File: config.mk
export PLATFORM = asap7
export DESIGN_NAME = uart_tx_scheduler
export DESIGN_NICKNAME = d
export VERILOG_FILES = /design/src/rtl/uart_tx_scheduler.sv
export SDC_FILE = /design/constraint.sdc
export NUM_CORES = 1
export LEC_CHECK = 0
export BUFFER_PORTS_ARGS = -buffer_cell BUFx4_ASAP7_75t_R
export CORE_ASPECT_RATIO = 0.9
export CORE_UTILIZATION = 53
export CORNER = BC
export DETAILED_ROUTE_END_ITERATION = 10
export PLACE_DENSITY = 0.92
export SLEW_MARGIN = 10
export SYNTH_ARGS = -nofsm -noshare
export SYNTH_HDL_FRONTEND = slang
export SYNTH_SLANG_ARGS = --single-unit
File: constraint.sdc
# times in ps, capacitances in fF
create_clock -name clk -period 210 [get_ports clk]
set_input_delay 42 -clock clk [delete_from_list [all_inputs] [get_ports clk]]
set_output_delay 42 -clock clk [all_outputs]
set_load 2 [all_outputs]
File: src/rtl/uart_tx_scheduler.sv
// rtl/uart_tx_scheduler.sv - two-requester round-robin UART 8N1/8N2 frame transmitter
module uart_tx_scheduler #(
  parameter int DATA_BITS = 8,
  parameter int STOP_BITS = 1
) (
  input  logic                 clk,
  input  logic                 rst,
  input  logic [1:0]           req_valid,
  input  logic [DATA_BITS-1:0] req_data0,
  input  logic [DATA_BITS-1:0] req_data1,
  output logic [1:0]           req_ready,
  input  logic                 baud_pulse,
  output logic                 baud_enable,
  output logic                 tx,
  output logic                 busy,
  output logic                 grant_id
);

  localparam logic [1:0] S_IDLE  = 2'd0;
  localparam logic [1:0] S_START = 2'd1;
  localparam logic [1:0] S_DATA  = 2'd2;
  localparam logic [1:0] S_STOP  = 2'd3;

  localparam logic [2:0] LAST_BIT  = 3'(DATA_BITS - 1);
  localparam logic       LAST_STOP = 1'(STOP_BITS - 1);

  logic [1:0]           state_q, state_d;
  logic [DATA_BITS-1:0] shift_q, shift_d;
  logic [2:0]           bit_cnt_q, bit_cnt_d;
  logic                 stop_cnt_q, stop_cnt_d;
  logic                 prio_q, prio_d;
  logic                 grant_q, grant_d;
  logic                 handshake;
  logic                 sel;

  // Ready is held low while reset is asserted so no requester sees an ack.
  always_comb begin
    req_ready = 2'b00;
    if (state_q == S_IDLE && rst) begin
      case (req_valid)
        2'b01:   req_ready = 2'b01;
        2'b10:   req_ready = 2'b10;
        2'b11:   req_ready = prio_q ? 2'b10 : 2'b01;
        default: req_ready = 2'b00;
      endcase
    end
  end

  assign handshake = |(req_valid & req_ready);
  assign sel       = req_ready[1];

  always_comb begin
    state_d    = state_q;
    shift_d    = shift_q;
    bit_cnt_d  = bit_cnt_q;
    stop_cnt_d = stop_cnt_q;
    prio_d     = prio_q;
    grant_d    = grant_q;
    case (state_q)
      S_IDLE: begin
        if (handshake) begin
          shift_d = sel ? req_data1 : req_data0;
          grant_d = sel;
          prio_d  = ~sel;
          state_d = S_START;
        end
      end
      S_START: begin
        if (baud_pulse) begin
          bit_cnt_d = 3'd0;
          state_d   = S_DATA;
        end
      end
      S_DATA: begin
        if (baud_pulse) begin
          shift_d = shift_q >> 1;
          if (bit_cnt_q == LAST_BIT) begin
            stop_cnt_d = 1'b0;
            state_d    = S_STOP;
          end else begin
            bit_cnt_d = bit_cnt_q + 3'd1;
          end
        end
      end
      default: begin
        if (baud_pulse) begin
          if (stop_cnt_q == LAST_STOP) begin
            state_d = S_IDLE;
          end else begin
            stop_cnt_d = stop_cnt_q + 1'b1;
          end
        end
      end
    endcase
  end

  always_ff @(posedge clk or negedge rst) begin
    if (!rst) begin
      state_q    <= S_IDLE;
      shift_q    <= '0;
      bit_cnt_q  <= 3'd0;
      stop_cnt_q <= 1'b0;
      prio_q     <= 1'b0;
      grant_q    <= 1'b0;
    end else begin
      state_q    <= state_d;
      shift_q    <= shift_d;
      bit_cnt_q  <= bit_cnt_d;
      stop_cnt_q <= stop_cnt_d;
      prio_q     <= prio_d;
      grant_q    <= grant_d;
    end
  end

  always_comb begin
    case (state_q)
      S_START: tx = 1'b0;
      S_DATA:  tx = shift_q[0];
      default: tx = 1'b1;
    endcase
  end

  assign baud_enable = (state_q != S_IDLE);
  assign busy        = (state_q != S_IDLE);
  assign grant_id    = grant_q;

endmodule

==> flow_results.xml, run 1 <==
<?xml version="1.0" encoding="UTF-8"?>
<metrics>
  <group name="worst_setup_path">
    <metric name="cp_data_required_time" unit="ps">168</metric>
    <metric name="critPathCaptureType" unit="">output pin</metric>
    <metric name="cpLargestDelayFamily" unit="">flip-flops</metric>
    <metric name="worst_ep_arrival_time" unit="ps">162</metric>
    <metric name="timing.critical_path.fanout_max" unit="">3</metric>
    <metric name="setup.worst_path.start_class" unit="">flop</metric>
    <metric name="timing.critical_path.slowest_cell_delay" unit="ps">51</metric>
    <metric name="worst_path_cell_with_the_longest_stage_delay" unit="">DFFASRHQNx1</metric>
    <metric name="cp_cell_sequence" unit="">BUFx3 &gt; INVx2 &gt; AND2x2 &gt; NAND2x1 &gt; OA21x2 &gt; BUFx4</metric>
    <metric name="critical_path_buf_inv_count" unit="">3</metric>
    <metric name="crit_type" unit="">reg -&gt; out</metric>
  </group>
  <group name="logic_synthesis">
    <metric name="ys_types" unit="">26</metric>
    <metric name="asyncSetResetFlopFracSynth" unit="%">100</metric>
    <metric name="synth.top_cell.area_share" unit="%">39.2</metric>
    <metric name="yosys.area.top_type" unit="">DFFASRHQNx1</metric>
    <metric name="syn_area" unit="um2">14.5</metric>
    <metric name="mapped_avg_cell_area" unit="um2">0.156</metric>
    <metric name="synth.yosys.seq_area_share" unit="%">39.2</metric>
    <metric name="synth-seq-cells" unit="">15</metric>
    <metric name="yosysWarnings" unit="">1</metric>
    <metric name="ys_dominant_reg_cell" unit="">DFFASRHQNx1</metric>
    <metric name="postSynthCellCount" unit="">93</metric>
    <metric name="top_count_cell_post_synth" unit="">DFFASRHQNx1</metric>
    <metric name="synth.top_cells.by_area" unit="">DFFASRHQNx1 39%, AOI211x1 9.6%, OAI22x1 8.0%</metric>
    <metric name="synth_top_cells_by_count" unit="">15 x DFFASRHQNx1, 9 x AO21x1, 8 x AND4x1, 8 x AOI211x1, 8 x OAI22x1</metric>
  </group>
  <group name="layout">
    <metric name="final_layout_size_suffix_gt1_share" unit="%">40.6</metric>
    <metric name="fillCellCount" unit="">140</metric>
    <metric name="area_overhead_of_the_layout_relative_to_synthesis" unit="%">31.3</metric>
    <metric name="num-nets-final" unit="">160</metric>
    <metric name="fin_cells" unit="">174</metric>
    <metric name="antenna_cells" unit="">0</metric>
  </group>
  <group name="sta">
    <metric name="slew_violations" unit="">0</metric>
    <metric name="tcrit_tclk_final" unit="%">97.2</metric>
    <metric name="timing.slew.headroom" unit="%">78.5</metric>
    <metric name="rsz_0062_raised_after_global_routing" unit="">false</metric>
    <metric name="aggregate_negative_setup_slack" unit="ps">0</metric>
    <metric name="worstMarginPinSlew" unit="ps">68.7</metric>
    <metric name="timing.hold.ws" unit="ps">21.4</metric>
    <metric name="timing.fmax" unit="MHz">4900</metric>
    <metric name="finalHoldViolations" unit="">0</metric>
    <metric name="layout_min_cycle_time" unit="ps">204</metric>
    <metric name="setup_viol_count_final" unit="">0</metric>
    <metric name="fin_skew" unit="ps">1.79</metric>
  </group>
  <group name="power">
    <metric name="internal_power" unit="W">0.000408</metric>
    <metric name="p_switching" unit="W">0.000289</metric>
    <metric name="power.density_cell_area" unit="nW/um2">36600</metric>
    <metric name="lkg_pwr" unit="nW">8.96</metric>
    <metric name="share_seq_of_total_power" unit="%">33.8</metric>
    <metric name="peakVddDrop" unit="V">0.0184</metric>
    <metric name="switching_share" unit="%">41.5</metric>
    <metric name="p_comb_share" unit="%">57.5</metric>
    <metric name="share_clk_of_total_power" unit="%">8.6</metric>
  </group>
  <group name="floorplanning">
    <metric name="chipWidth" unit="um">7.51</metric>
    <metric name="floorplan.initialDensity" unit="%">54.7</metric>
    <metric name="die-area" unit="um2">52.3</metric>
    <metric name="row_count" unit="">18</metric>
    <metric name="die_height" unit="um">6.96</metric>
    <metric name="fp.coreArea" unit="um2">26.5</metric>
    <metric name="boundaryPins" unit="">27</metric>
  </group>
  <group name="clocking">
    <metric name="hold_buffers" unit="">0</metric>
    <metric name="clkSinkCount" unit="">15</metric>
    <metric name="clock_latency" unit="ps">31</metric>
    <metric name="ctsRootBufferMaster" unit="">BUFx2</metric>
    <metric name="cts_buffers" unit="">3</metric>
    <metric name="clk_pin_slew_worst_paths" unit="ps">20</metric>
    <metric name="cts_buffer_depth" unit="">2</metric>
    <metric name="ctsHtreeMaxLevel" unit="">1</metric>
    <metric name="tritoncts" unit="">done</metric>
  </group>
  <group name="global_routing">
    <metric name="grt_ovf" unit="">0</metric>
    <metric name="largest_net_degree_at_the_start_of_global_routing" unit="">16</metric>
    <metric name="first_global_vias" unit="">1111</metric>
    <metric name="wire_length_of_the_first_global_routing_pass" unit="um">481</metric>
    <metric name="globalRouteTotalUtil" unit="%">7.07</metric>
  </group>
  <group name="drt">
    <metric name="route.detailed.drc" unit="">0</metric>
    <metric name="drt_first_pass_iters" unit="">3</metric>
    <metric name="routed-via-count" unit="">1111</metric>
    <metric name="detailed_routing_wirelength_on_m2" unit="um">94</metric>
    <metric name="m3WireLength" unit="um">140</metric>
    <metric name="initialDrtViolationCount" unit="">13</metric>
    <metric name="routed_antenna_nets" unit="">0</metric>
    <metric name="average_detailed_routed_wire_length_per_instance" unit="um">1.63</metric>
    <metric name="drt_wl_total" unit="um">283</metric>
    <metric name="m4RoutedLength" unit="um">33</metric>
    <metric name="post_detailed_route_via_to_cell_ratio" unit="">6.39</metric>
  </group>
  <group name="place">
    <metric name="port_buffers" unit="">26</metric>
    <metric name="numPlacedInstances" unit="">165</metric>
    <metric name="gp_congestion" unit="">0.505</metric>
    <metric name="dpl_wire_length" unit="um">216</metric>
  </group>
  <group name="run">
    <metric name="drv_cap" unit="">0</metric>
  </group>
  <group name="outcome">
    <metric name="status" unit="">finished clean</metric>
  </group>
  <group name="hold_path">
    <metric name="hold_wc_path_type" unit="">in -&gt; reg</metric>
  </group>
</metrics>
## per-stage QoR
| step | power, W | instance area (um2) | setup slack (ps) | util, % |
|---|---|---|---|---|
| final | 0.000697 | 19.0 | 5.88 | 71.8 |
| after detailed placement | 0.000615 | 18.3 | 24.9 | 68.9 |
| after global placement | 0.000607 | 18.3 | 25.3 | 68.9 |
| after global routing | 0.000722 | 19.0 | 0.360 | 71.8 |
| after floorplan | 0.000561 | 15.1 | 27.8 | - |
| after CTS | 0.000688 | 18.9 | 1.75 | 71.3 |
## cells by family (layout without fill, tap and decap cells)
| kind of cell | count (synthesis) | count (layout) | synth area share (%) |
|---|---|---|---|
| buf+inv | 17 | 48 | 9.65 |
| xor+xnor | 1 | 1 | 1.11 |
| other cells | 1 | 15 | 0.302 |
| compound gates | 38 | 38 | 34.1 |
| simple gates | 21 | 21 | 15.7 |
| flops | 15 | 15 | 39.2 |
## final timing paths
| kind | start | endpoint | slack [ps] | cells after the start |
|---|---|---|---|---|
| min in group asynchronous | rst | shift_q[1] | 24 | 2 |
| hold / removal | baud_pulse | state_q[0] | 21 | 2 |
| setup reg to reg | state_q[1] | shift_q[5] | 17 | 5 |
| setup / recovery | state_q[1] | tx | 6 | 6 |
| hold reg to reg | grant_id | grant_id | 39 | 1 |
| max in group asynchronous | rst | shift_q[3] | 173 | 2 |
## cells in the final DEF, fill, tap and decap left out, types with 4 or more instances in the layout
master,instances
NAND2x1,4
AO21x1,9
TIEHIx1,15
OAI22x1,8
BUFx2,4
BUFx4,26
BUFx3,10
OAI21x1,4
INVx1,6
DFFASRHQNx1,15
AOI211x1,8
AND4x1,8
## registers in the layout, summed over array words and instances, names as in the netlist
name / cells
shift_q: 8
bit_cnt_q: 3
state_q: 2
grant_id: 1
prio_q: 1
## metal layers
layer / vias up / track usage (%) / share of wire, %
M1: 417 / - / -
M2: 608 / 15.9 / 33
M3: 69 / 13.3 / 49
M4: 17 / 2.96 / 12
M5: 0 / 2.64 / 5.3
M6: 0 / 0 / 0
M7: - / 0 / 0
## layout make-up
| cell class | instances | area [um2] | area share, % |
|---|---|---|---|
| multi-input cells | 60 | 7.44 | 39.1 |
| repair buffers | 36 | 3.53 | 18.5 |
| clock buffers | 4 | 0.292 | 1.53 |
| flip-flops and latches | 15 | 5.69 | 29.9 |
| well taps | 36 | 1.05 | 5.51 |
| inverters | 8 | 0.394 | 2.07 |
| tie cells | 15 | 0.656 | 3.45 |
## power by group through the flow
stage                clock, W  sequential (W)  combinational (W)
global route        0.0000635        0.000239           0.000419
CTS                 0.0000601        0.000235           0.000393
detailed placement          0        0.000239           0.000376
global placement            0        0.000237           0.000370
floorplan                   0        0.000229           0.000333
finish              0.0000601        0.000236           0.000401
## what timing repair did
action | in CTS | in global routing
setup endpoints to repair | 3 | 2
gates resized for setup | 0 | 1
pin swaps | 2 | 2
gates cloned | 0 | 0
setup buffers | 4 | 1
No activity file was read; power rests on OpenSTA's default activity.
==> run 2: changes to the inputs <==
--- a/config.mk
+++ b/config.mk
@@ -6,7 +6,6 @@
 export NUM_CORES = 1
 export LEC_CHECK = 0
 export BUFFER_PORTS_ARGS = -buffer_cell BUFx4_ASAP7_75t_R
-export CORE_ASPECT_RATIO = 0.9
 export CORE_UTILIZATION = 53
 export CORNER = BC
 export DETAILED_ROUTE_END_ITERATION = 10
==> constraint.sdc (replaced) <==
# times in ps, capacitances in fF
create_clock -name clk -period 220 [get_ports clk]
set_input_delay 44 -clock clk [delete_from_list [all_inputs] [get_ports clk]]
set_output_delay 44 -clock clk [all_outputs]
set_load 2 [all_outputs]
==> run 2 against run 1 <==
Compared with the run above:
- setup slack got worse by 0.54 ps
- register-to-register slack improved by 26 ps
- sequential power decreased by 7%
- cell area increased by 0.61%
- clock skew increased by 0.48 ps
- clock power decreased by 5.2%
- sequential cell count unchanged
- die area about the same
- sequential share of layout area decreased by 0.18 points
- combinational power decreased by 5%
- non-clock buffer count increased by 1
- global-route usage decreased by 0.15 points
- critical path type unchanged
- largest power group unchanged
- highest routed layer unchanged
==> flow_results.xml, run 2 (synthesized netlist as in run 1, its figures left out) <==
<?xml version="1.0" encoding="UTF-8"?>
<metrics>
  <group name="worst_setup_path">
    <metric name="setup.reg_to_reg.worst_slack" unit="ps">43</metric>
    <metric name="crit_type" unit="">reg -&gt; out</metric>
    <metric name="r2r_cells" unit="">6</metric>
    <metric name="cp_data_required_time" unit="ps">176</metric>
    <metric name="critPathCaptureType" unit="">output pin</metric>
    <metric name="timing.critical_path.fanout_max" unit="">12</metric>
    <metric name="setup.worst_path.start_class" unit="">flop</metric>
    <metric name="crit_path_end" unit="">req_ready[0]</metric>
    <metric name="worst_ep_arrival_time" unit="ps">171</metric>
    <metric name="worst_r2r_startpoint" unit="">state_q[1]</metric>
    <metric name="crit-reg2reg-capture" unit="">shift_q[0]</metric>
    <metric name="setup.worst_path.start" unit="">state_q[1]</metric>
  </group>
  <group name="sta">
    <metric name="timing.hold.ws" unit="ps">22.9</metric>
    <metric name="setup_viol_count_final" unit="">0</metric>
    <metric name="aggregate_negative_setup_slack" unit="ps">0</metric>
    <metric name="worstMarginPinSlew" unit="ps">70.6</metric>
    <metric name="finalHoldViolations" unit="">0</metric>
    <metric name="layout_min_cycle_time" unit="ps">215</metric>
    <metric name="timing.fmax" unit="MHz">4660</metric>
    <metric name="fin_skew" unit="ps">2.27</metric>
    <metric name="timing.slew.headroom" unit="%">77.9</metric>
    <metric name="rsz_0062_raised_after_global_routing" unit="">false</metric>
    <metric name="slew_violations" unit="">0</metric>
    <metric name="tcrit_tclk_final" unit="%">97.6</metric>
  </group>
  <group name="floorplanning">
    <metric name="row_count" unit="">19</metric>
    <metric name="floorplan.initialDensity" unit="%">54.5</metric>
    <metric name="chipWidth" unit="um">7.23</metric>
    <metric name="die_height" unit="um">7.23</metric>
    <metric name="die-area" unit="um2">52.3</metric>
    <metric name="boundaryPins" unit="">27</metric>
    <metric name="fp.coreArea" unit="um2">26.6</metric>
  </group>
  <group name="power">
    <metric name="total_power" unit="W">0.000659</metric>
    <metric name="p_comb_share" unit="%">57.9</metric>
    <metric name="peakVddDrop" unit="V">0.0149</metric>
    <metric name="p_switching" unit="W">0.000272</metric>
    <metric name="share_clk_of_total_power" unit="%">8.6</metric>
    <metric name="lkg_pwr" unit="nW">9.20</metric>
    <metric name="internal_power" unit="W">0.000387</metric>
    <metric name="switching_share" unit="%">41.3</metric>
    <metric name="share_seq_of_total_power" unit="%">33.4</metric>
    <metric name="power.density_cell_area" unit="nW/um2">34400</metric>
  </group>
  <group name="drt">
    <metric name="initialDrtViolationCount" unit="">15</metric>
    <metric name="route.detailed.drc" unit="">0</metric>
    <metric name="routed_antenna_nets" unit="">0</metric>
    <metric name="drt_first_pass_iters" unit="">3</metric>
    <metric name="routed-via-count" unit="">1103</metric>
    <metric name="drt_wl_total" unit="um">286</metric>
    <metric name="post_detailed_route_via_to_cell_ratio" unit="">6.23</metric>
    <metric name="average_detailed_routed_wire_length_per_instance" unit="um">1.62</metric>
  </group>
  <group name="global_routing">
    <metric name="largest_net_degree_at_the_start_of_global_routing" unit="">16</metric>
    <metric name="globalRouteTotalUtil" unit="%">6.93</metric>
    <metric name="first_global_vias" unit="">1074</metric>
    <metric name="wire_length_of_the_first_global_routing_pass" unit="um">453</metric>
    <metric name="grt_ovf" unit="">0</metric>
  </group>
  <group name="clocking">
    <metric name="clkSinkCount" unit="">15</metric>
    <metric name="clock_latency" unit="ps">32</metric>
    <metric name="clk_pin_slew_worst_paths" unit="ps">20</metric>
    <metric name="tritoncts" unit="">done</metric>
    <metric name="cts_buffers" unit="">3</metric>
    <metric name="ctsRootBufferMaster" unit="">BUFx2</metric>
    <metric name="cts_buffer_depth" unit="">2</metric>
    <metric name="ctsHtreeMaxLevel" unit="">1</metric>
  </group>
  <group name="hold_path">
    <metric name="hold_wc_path_type" unit="">in -&gt; reg</metric>
    <metric name="min-delay-start" unit="">baud_pulse</metric>
  </group>
  <group name="layout">
    <metric name="final_common_cell" unit="">BUFx4</metric>
    <metric name="layout.core_utilization" unit="%">72.0</metric>
    <metric name="largestRegisters" unit="">shift_q (8), bit_cnt_q (3), state_q (2)</metric>
    <metric name="final_layout_size_suffix_gt1_share" unit="%">40.3</metric>
    <metric name="largest_register_ff_count" unit="">8</metric>
    <metric name="area_overhead_of_the_layout_relative_to_synthesis" unit="%">32.1</metric>
    <metric name="most-common-layout-cells" unit="">25 x BUFx4, 15 x DFFASRHQNx1, 15 x TIEHIx1</metric>
    <metric name="num-nets-final" unit="">161</metric>
    <metric name="most_flops_register" unit="">shift_q</metric>
    <metric name="antenna_cells" unit="">0</metric>
    <metric name="fillCellCount" unit="">137</metric>
  </group>
  <group name="outcome">
    <metric name="status" unit="">finished clean</metric>
  </group>
  <group name="place">
    <metric name="gp_congestion" unit="">0.532</metric>
    <metric name="port_buffers" unit="">26</metric>
    <metric name="dpl_wire_length" unit="um">222</metric>
  </group>
  <group name="run">
    <metric name="drv_cap" unit="">0</metric>
  </group>
</metrics>
-- run 2: changes by cell type in the layout (fill, tap and decap cells not counted), sizes merged --
cell / previous run / this run
BUF: 40 / 41
-- run 2: area by class of cell --
type | count | area [um2] | share of cell area, %
inverter | 8 | 0.408 | 2.13
timing repair buffer | 37 | 3.63 | 18.9
sequential | 15 | 5.69 | 29.7
multi-input combinational | 60 | 7.38 | 38.5
tie | 15 | 0.656 | 3.42
clock buffer | 4 | 0.292 | 1.52
tap | 38 | 1.11 | 5.78
-- run 2: power groups by stage --
| stage | sequential (W) | clock, W | combinational, W |
|---|---|---|---|
| final | 0.000220 | 0.0000570 | 0.000382 |
| after global routing | 0.000223 | 0.0000603 | 0.000398 |
| after CTS | 0.000221 | 0.0000578 | 0.000369 |
| after detailed placement | 0.000226 | 0 | 0.000359 |
| after global placement | 0.000223 | 0 | 0.000354 |
| after floorplan | 0.000218 | 0 | 0.000318 |
-- run 2: worst min-delay path by stage --
stage	endpoint	slack, ps	cells past startpoint
6_report	state_q[0]	23	2
5_1_grt	state_q[0]	21	2
4_1_cts	state_q[0]	22	2
3_5_place_dp	shift_q[4]	38	1
3_3_place_gp	shift_q[4]	38	1
2_1_floorplan	bit_cnt_q[0]	27	0
-- run 2: critical path: stages, from the launching register on --
cell	delay, ps
DFFASRHQNx1	45
BUFx3	17
AND3x4	23
OA211x2	35
BUFx4f	16
-- run 2: per-stage QoR --
step                      worst slack (ps)  cell area [um2]  std cells
after floorplan                       35.8             15.1        107
after global placement                30.3             18.2        166
after detailed placement              28.9             18.2        166
after CTS                             1.00             18.6        171
after global routing                  1.47             19.2        177
final                                 5.34             19.2        177
-- run 2: what timing repair did --
action	CTS	global route
gates resized for setup	1	1
setup endpoints to repair	1	3
pin swaps	1	2
setup buffers	1	6
hold buffers	0	0
-- run 2: per-layer routing --
metal	GRT usage, %	wire [um]
M6	0	0
M2	14.0	90
M3	13.4	147
M4	3.17	28
M5	3.65	19
M7	0	0
==> run 3: changes to the inputs <==
--- a/config.mk
+++ b/config.mk
@@ -9,7 +9,7 @@
 export CORE_UTILIZATION = 53
 export CORNER = BC
 export DETAILED_ROUTE_END_ITERATION = 10
-export PLACE_DENSITY = 0.92
+export PLACE_DENSITY = 0.87
 export SLEW_MARGIN = 10
 export SYNTH_ARGS = -nofsm -noshare
 export SYNTH_HDL_FRONTEND = slang
==> run 3 against run 2 <==
Compared with the run above:
- setup slack improved by 0.94 ps
- critical path type unchanged
- clock skew fell by 0.68 ps
- via count is 0.73% higher
- critical path depth up 2
- die area is the same
- count of clock-buffer cells in the layout is the same
- global-route usage grew 0.30 points
- sequential power about the same
- routed wire length up 5.9%
- combinational power grew 3%
==> flow_results.xml, run 3 (synthesized netlist as in run 1, its figures left out) <==
<?xml version="1.0" encoding="UTF-8"?>
<metrics>
  <group name="outcome">
    <metric name="status" unit="">finished clean</metric>
  </group>
  <group name="sta">
    <metric name="timing.slew.headroom" unit="%">77.7</metric>
    <metric name="tcrit_tclk_final" unit="%">97.1</metric>
    <metric name="rsz_0062_raised_after_global_routing" unit="">false</metric>
    <metric name="aggregate_negative_setup_slack" unit="ps">0</metric>
    <metric name="timing.hold.ws" unit="ps">23.3</metric>
    <metric name="setup_viol_count_final" unit="">0</metric>
    <metric name="finalHoldViolations" unit="">0</metric>
    <metric name="fin_skew" unit="ps">1.60</metric>
    <metric name="worstMarginPinSlew" unit="ps">71.3</metric>
    <metric name="layout_min_cycle_time" unit="ps">214</metric>
    <metric name="slew_violations" unit="">0</metric>
    <metric name="timing.fmax" unit="MHz">4680</metric>
    <metric name="layout_setup_ws" unit="ps">6.28</metric>
  </group>
  <group name="floorplanning">
    <metric name="row_count" unit="">19</metric>
    <metric name="die-area" unit="um2">52.3</metric>
    <metric name="floorplan.initialDensity" unit="%">54.5</metric>
    <metric name="boundaryPins" unit="">27</metric>
    <metric name="chipWidth" unit="um">7.23</metric>
    <metric name="fp.coreArea" unit="um2">26.6</metric>
    <metric name="die_height" unit="um">7.23</metric>
  </group>
  <group name="hold_path">
    <metric name="hold_wc_path_type" unit="">in -&gt; reg</metric>
    <metric name="worst_hold_path.num_cells" unit="">2</metric>
    <metric name="min-delay-start" unit="">baud_pulse</metric>
    <metric name="min_to" unit="">state_q[0]</metric>
  </group>
  <group name="global_routing">
    <metric name="largest_net_degree_at_the_start_of_global_routing" unit="">16</metric>
    <metric name="globalRouteTotalUtil" unit="%">7.22</metric>
    <metric name="wire_length_of_the_first_global_routing_pass" unit="um">459</metric>
    <metric name="grt_ovf" unit="">0</metric>
    <metric name="first_global_vias" unit="">1081</metric>
  </group>
  <group name="worst_setup_path">
    <metric name="critical_path_buf_inv_count" unit="">3</metric>
    <metric name="timing.critical_path.fanout_max" unit="">8</metric>
    <metric name="worst_ep_arrival_time" unit="ps">170</metric>
    <metric name="cpLargestDelayFamily" unit="">flip-flops</metric>
    <metric name="crit-reg2reg-capture" unit="">shift_q[6]</metric>
    <metric name="r2r_cells" unit="">5</metric>
    <metric name="setup.worst_path.start_class" unit="">flop</metric>
    <metric name="worst_r2r_startpoint" unit="">state_q[1]</metric>
    <metric name="timing.critical_path.slowest_cell_delay" unit="ps">48</metric>
    <metric name="cp_data_required_time" unit="ps">176</metric>
    <metric name="cp_cell_sequence" unit="">BUFx6f &gt; INVx3 &gt; AND2x2 &gt; NAND2x1 &gt; OA21x2 &gt; BUFx4</metric>
    <metric name="setup.reg_to_reg.worst_slack" unit="ps">37</metric>
    <metric name="crit_type" unit="">reg -&gt; out</metric>
    <metric name="critPathCaptureType" unit="">output pin</metric>
    <metric name="worst_path_cell_with_the_longest_stage_delay" unit="">DFFASRHQNx1</metric>
  </group>
  <group name="power">
    <metric name="lkg_pwr" unit="nW">9.71</metric>
    <metric name="power.density_cell_area" unit="nW/um2">34400</metric>
    <metric name="peakVddDrop" unit="V">0.0167</metric>
    <metric name="total_power" unit="W">0.000674</metric>
  </group>
  <group name="layout">
    <metric name="most-common-layout-cells" unit="">25 x BUFx4, 15 x DFFASRHQNx1, 15 x TIEHIx1</metric>
    <metric name="antenna_cells" unit="">0</metric>
    <metric name="area_overhead_of_the_layout_relative_to_synthesis" unit="%">34.9</metric>
    <metric name="num-nets-final" unit="">165</metric>
    <metric name="final_layout_size_suffix_gt1_share" unit="%">42.0</metric>
    <metric name="largestRegisters" unit="">shift_q (8), bit_cnt_q (3), state_q (2)</metric>
    <metric name="final_common_cell" unit="">BUFx4</metric>
    <metric name="post-route-cell-area" unit="um2">19.6</metric>
    <metric name="most_flops_register" unit="">shift_q</metric>
    <metric name="fillCellCount" unit="">137</metric>
    <metric name="largest_register_ff_count" unit="">8</metric>
  </group>
  <group name="clocking">
    <metric name="hold_buffers" unit="">0</metric>
    <metric name="cts_buffers" unit="">3</metric>
    <metric name="tritoncts" unit="">done</metric>
    <metric name="ctsRootBufferMaster" unit="">BUFx2</metric>
    <metric name="clkSinkCount" unit="">15</metric>
    <metric name="cts_buffer_depth" unit="">2</metric>
    <metric name="ctsHtreeMaxLevel" unit="">1</metric>
    <metric name="clk_pin_slew_worst_paths" unit="ps">19</metric>
    <metric name="clock_latency" unit="ps">31</metric>
  </group>
  <group name="drt">
    <metric name="route.detailed.drc" unit="">0</metric>
    <metric name="routed_antenna_nets" unit="">0</metric>
    <metric name="post_detailed_route_via_to_cell_ratio" unit="">6.14</metric>
    <metric name="initialDrtViolationCount" unit="">33</metric>
    <metric name="routed-via-count" unit="">1111</metric>
    <metric name="drt_wl_total" unit="um">303</metric>
    <metric name="average_detailed_routed_wire_length_per_instance" unit="um">1.67</metric>
    <metric name="drt_first_pass_iters" unit="">3</metric>
  </group>
  <group name="place">
    <metric name="dpl_worst_slack" unit="ps">29.3</metric>
    <metric name="port_buffers" unit="">26</metric>
    <metric name="dpl_wire_length" unit="um">233</metric>
    <metric name="gp_congestion" unit="">0.504</metric>
    <metric name="dpl-instance-area" unit="um2">18.2</metric>
  </group>
  <group name="run">
    <metric name="drv_cap" unit="">0</metric>
  </group>
</metrics>
[run 3: per-stage QoR]
| step | util (%) | std cells |
|---|---|---|
| floorplan | - | 107 |
| global placement | 68.5 | 166 |
| detailed placement | 68.5 | 166 |
| CTS | 70.0 | 171 |
| global route | 73.6 | 181 |
| finish | 73.6 | 181 |
[run 3: how the worst max path moves through the flow]
stage / start / endpoint / slack, ps / cells past startpoint
2_1_floorplan: state_q[1] / tx / 36 / 6
3_3_place_gp: rst / req_ready[1] / 31 / 5
3_5_place_dp: req_valid[0] / req_ready[1] / 29 / 5
4_1_cts: state_q[1] / req_ready[1] / 0.2 / 5
5_1_grt: state_q[1] / tx / 0.1 / 6
6_report: state_q[1] / tx / 6 / 6
[run 3: final cells by class]
cell class	instances	area, um2	share of cell area [%]
Tie cell	15	0.656	3.35
Clock buffer	4	0.292	1.49
Inverter	8	0.408	2.09
Multi-Input combinational cell	60	7.38	37.7
Sequential cell	15	5.69	29.1
Timing Repair Buffer	41	4.04	20.6
Tap cell	38	1.11	5.66
[run 3: where the power goes]
group | leakage, nW | internal [W] | switching, W | total [W]
logic | 7.80 | 0.000197 | 0.000198 | 0.000395
registers | 1.73 | 0.000174 | 0.0000482 | 0.000222
clock network | 0.174 | 0.0000242 | 0.0000322 | 0.0000564
total | 9.71 | 0.000396 | 0.000278 | 0.000674
[run 3: timing repair]
action / 4_1_cts / 5_1_grt
pin swaps: 0 / 2
setup endpoints to repair: 1 / 3
setup buffers: 1 / 10
gates resized for setup: 1 / 2
endpoints found under the hold margin: 0 / 0
[run 3: routing by layer]
layer / GRT usage (%) / wire length [um] / vias up
M7: 0 / 0 / -
M6: 0 / 0 / 0
M5: 3.07 / 16 / 0
M4: 3.33 / 27 / 17
M3: 15.8 / 168 / 57
M2: 13.1 / 91 / 609
M1: - / - / 428
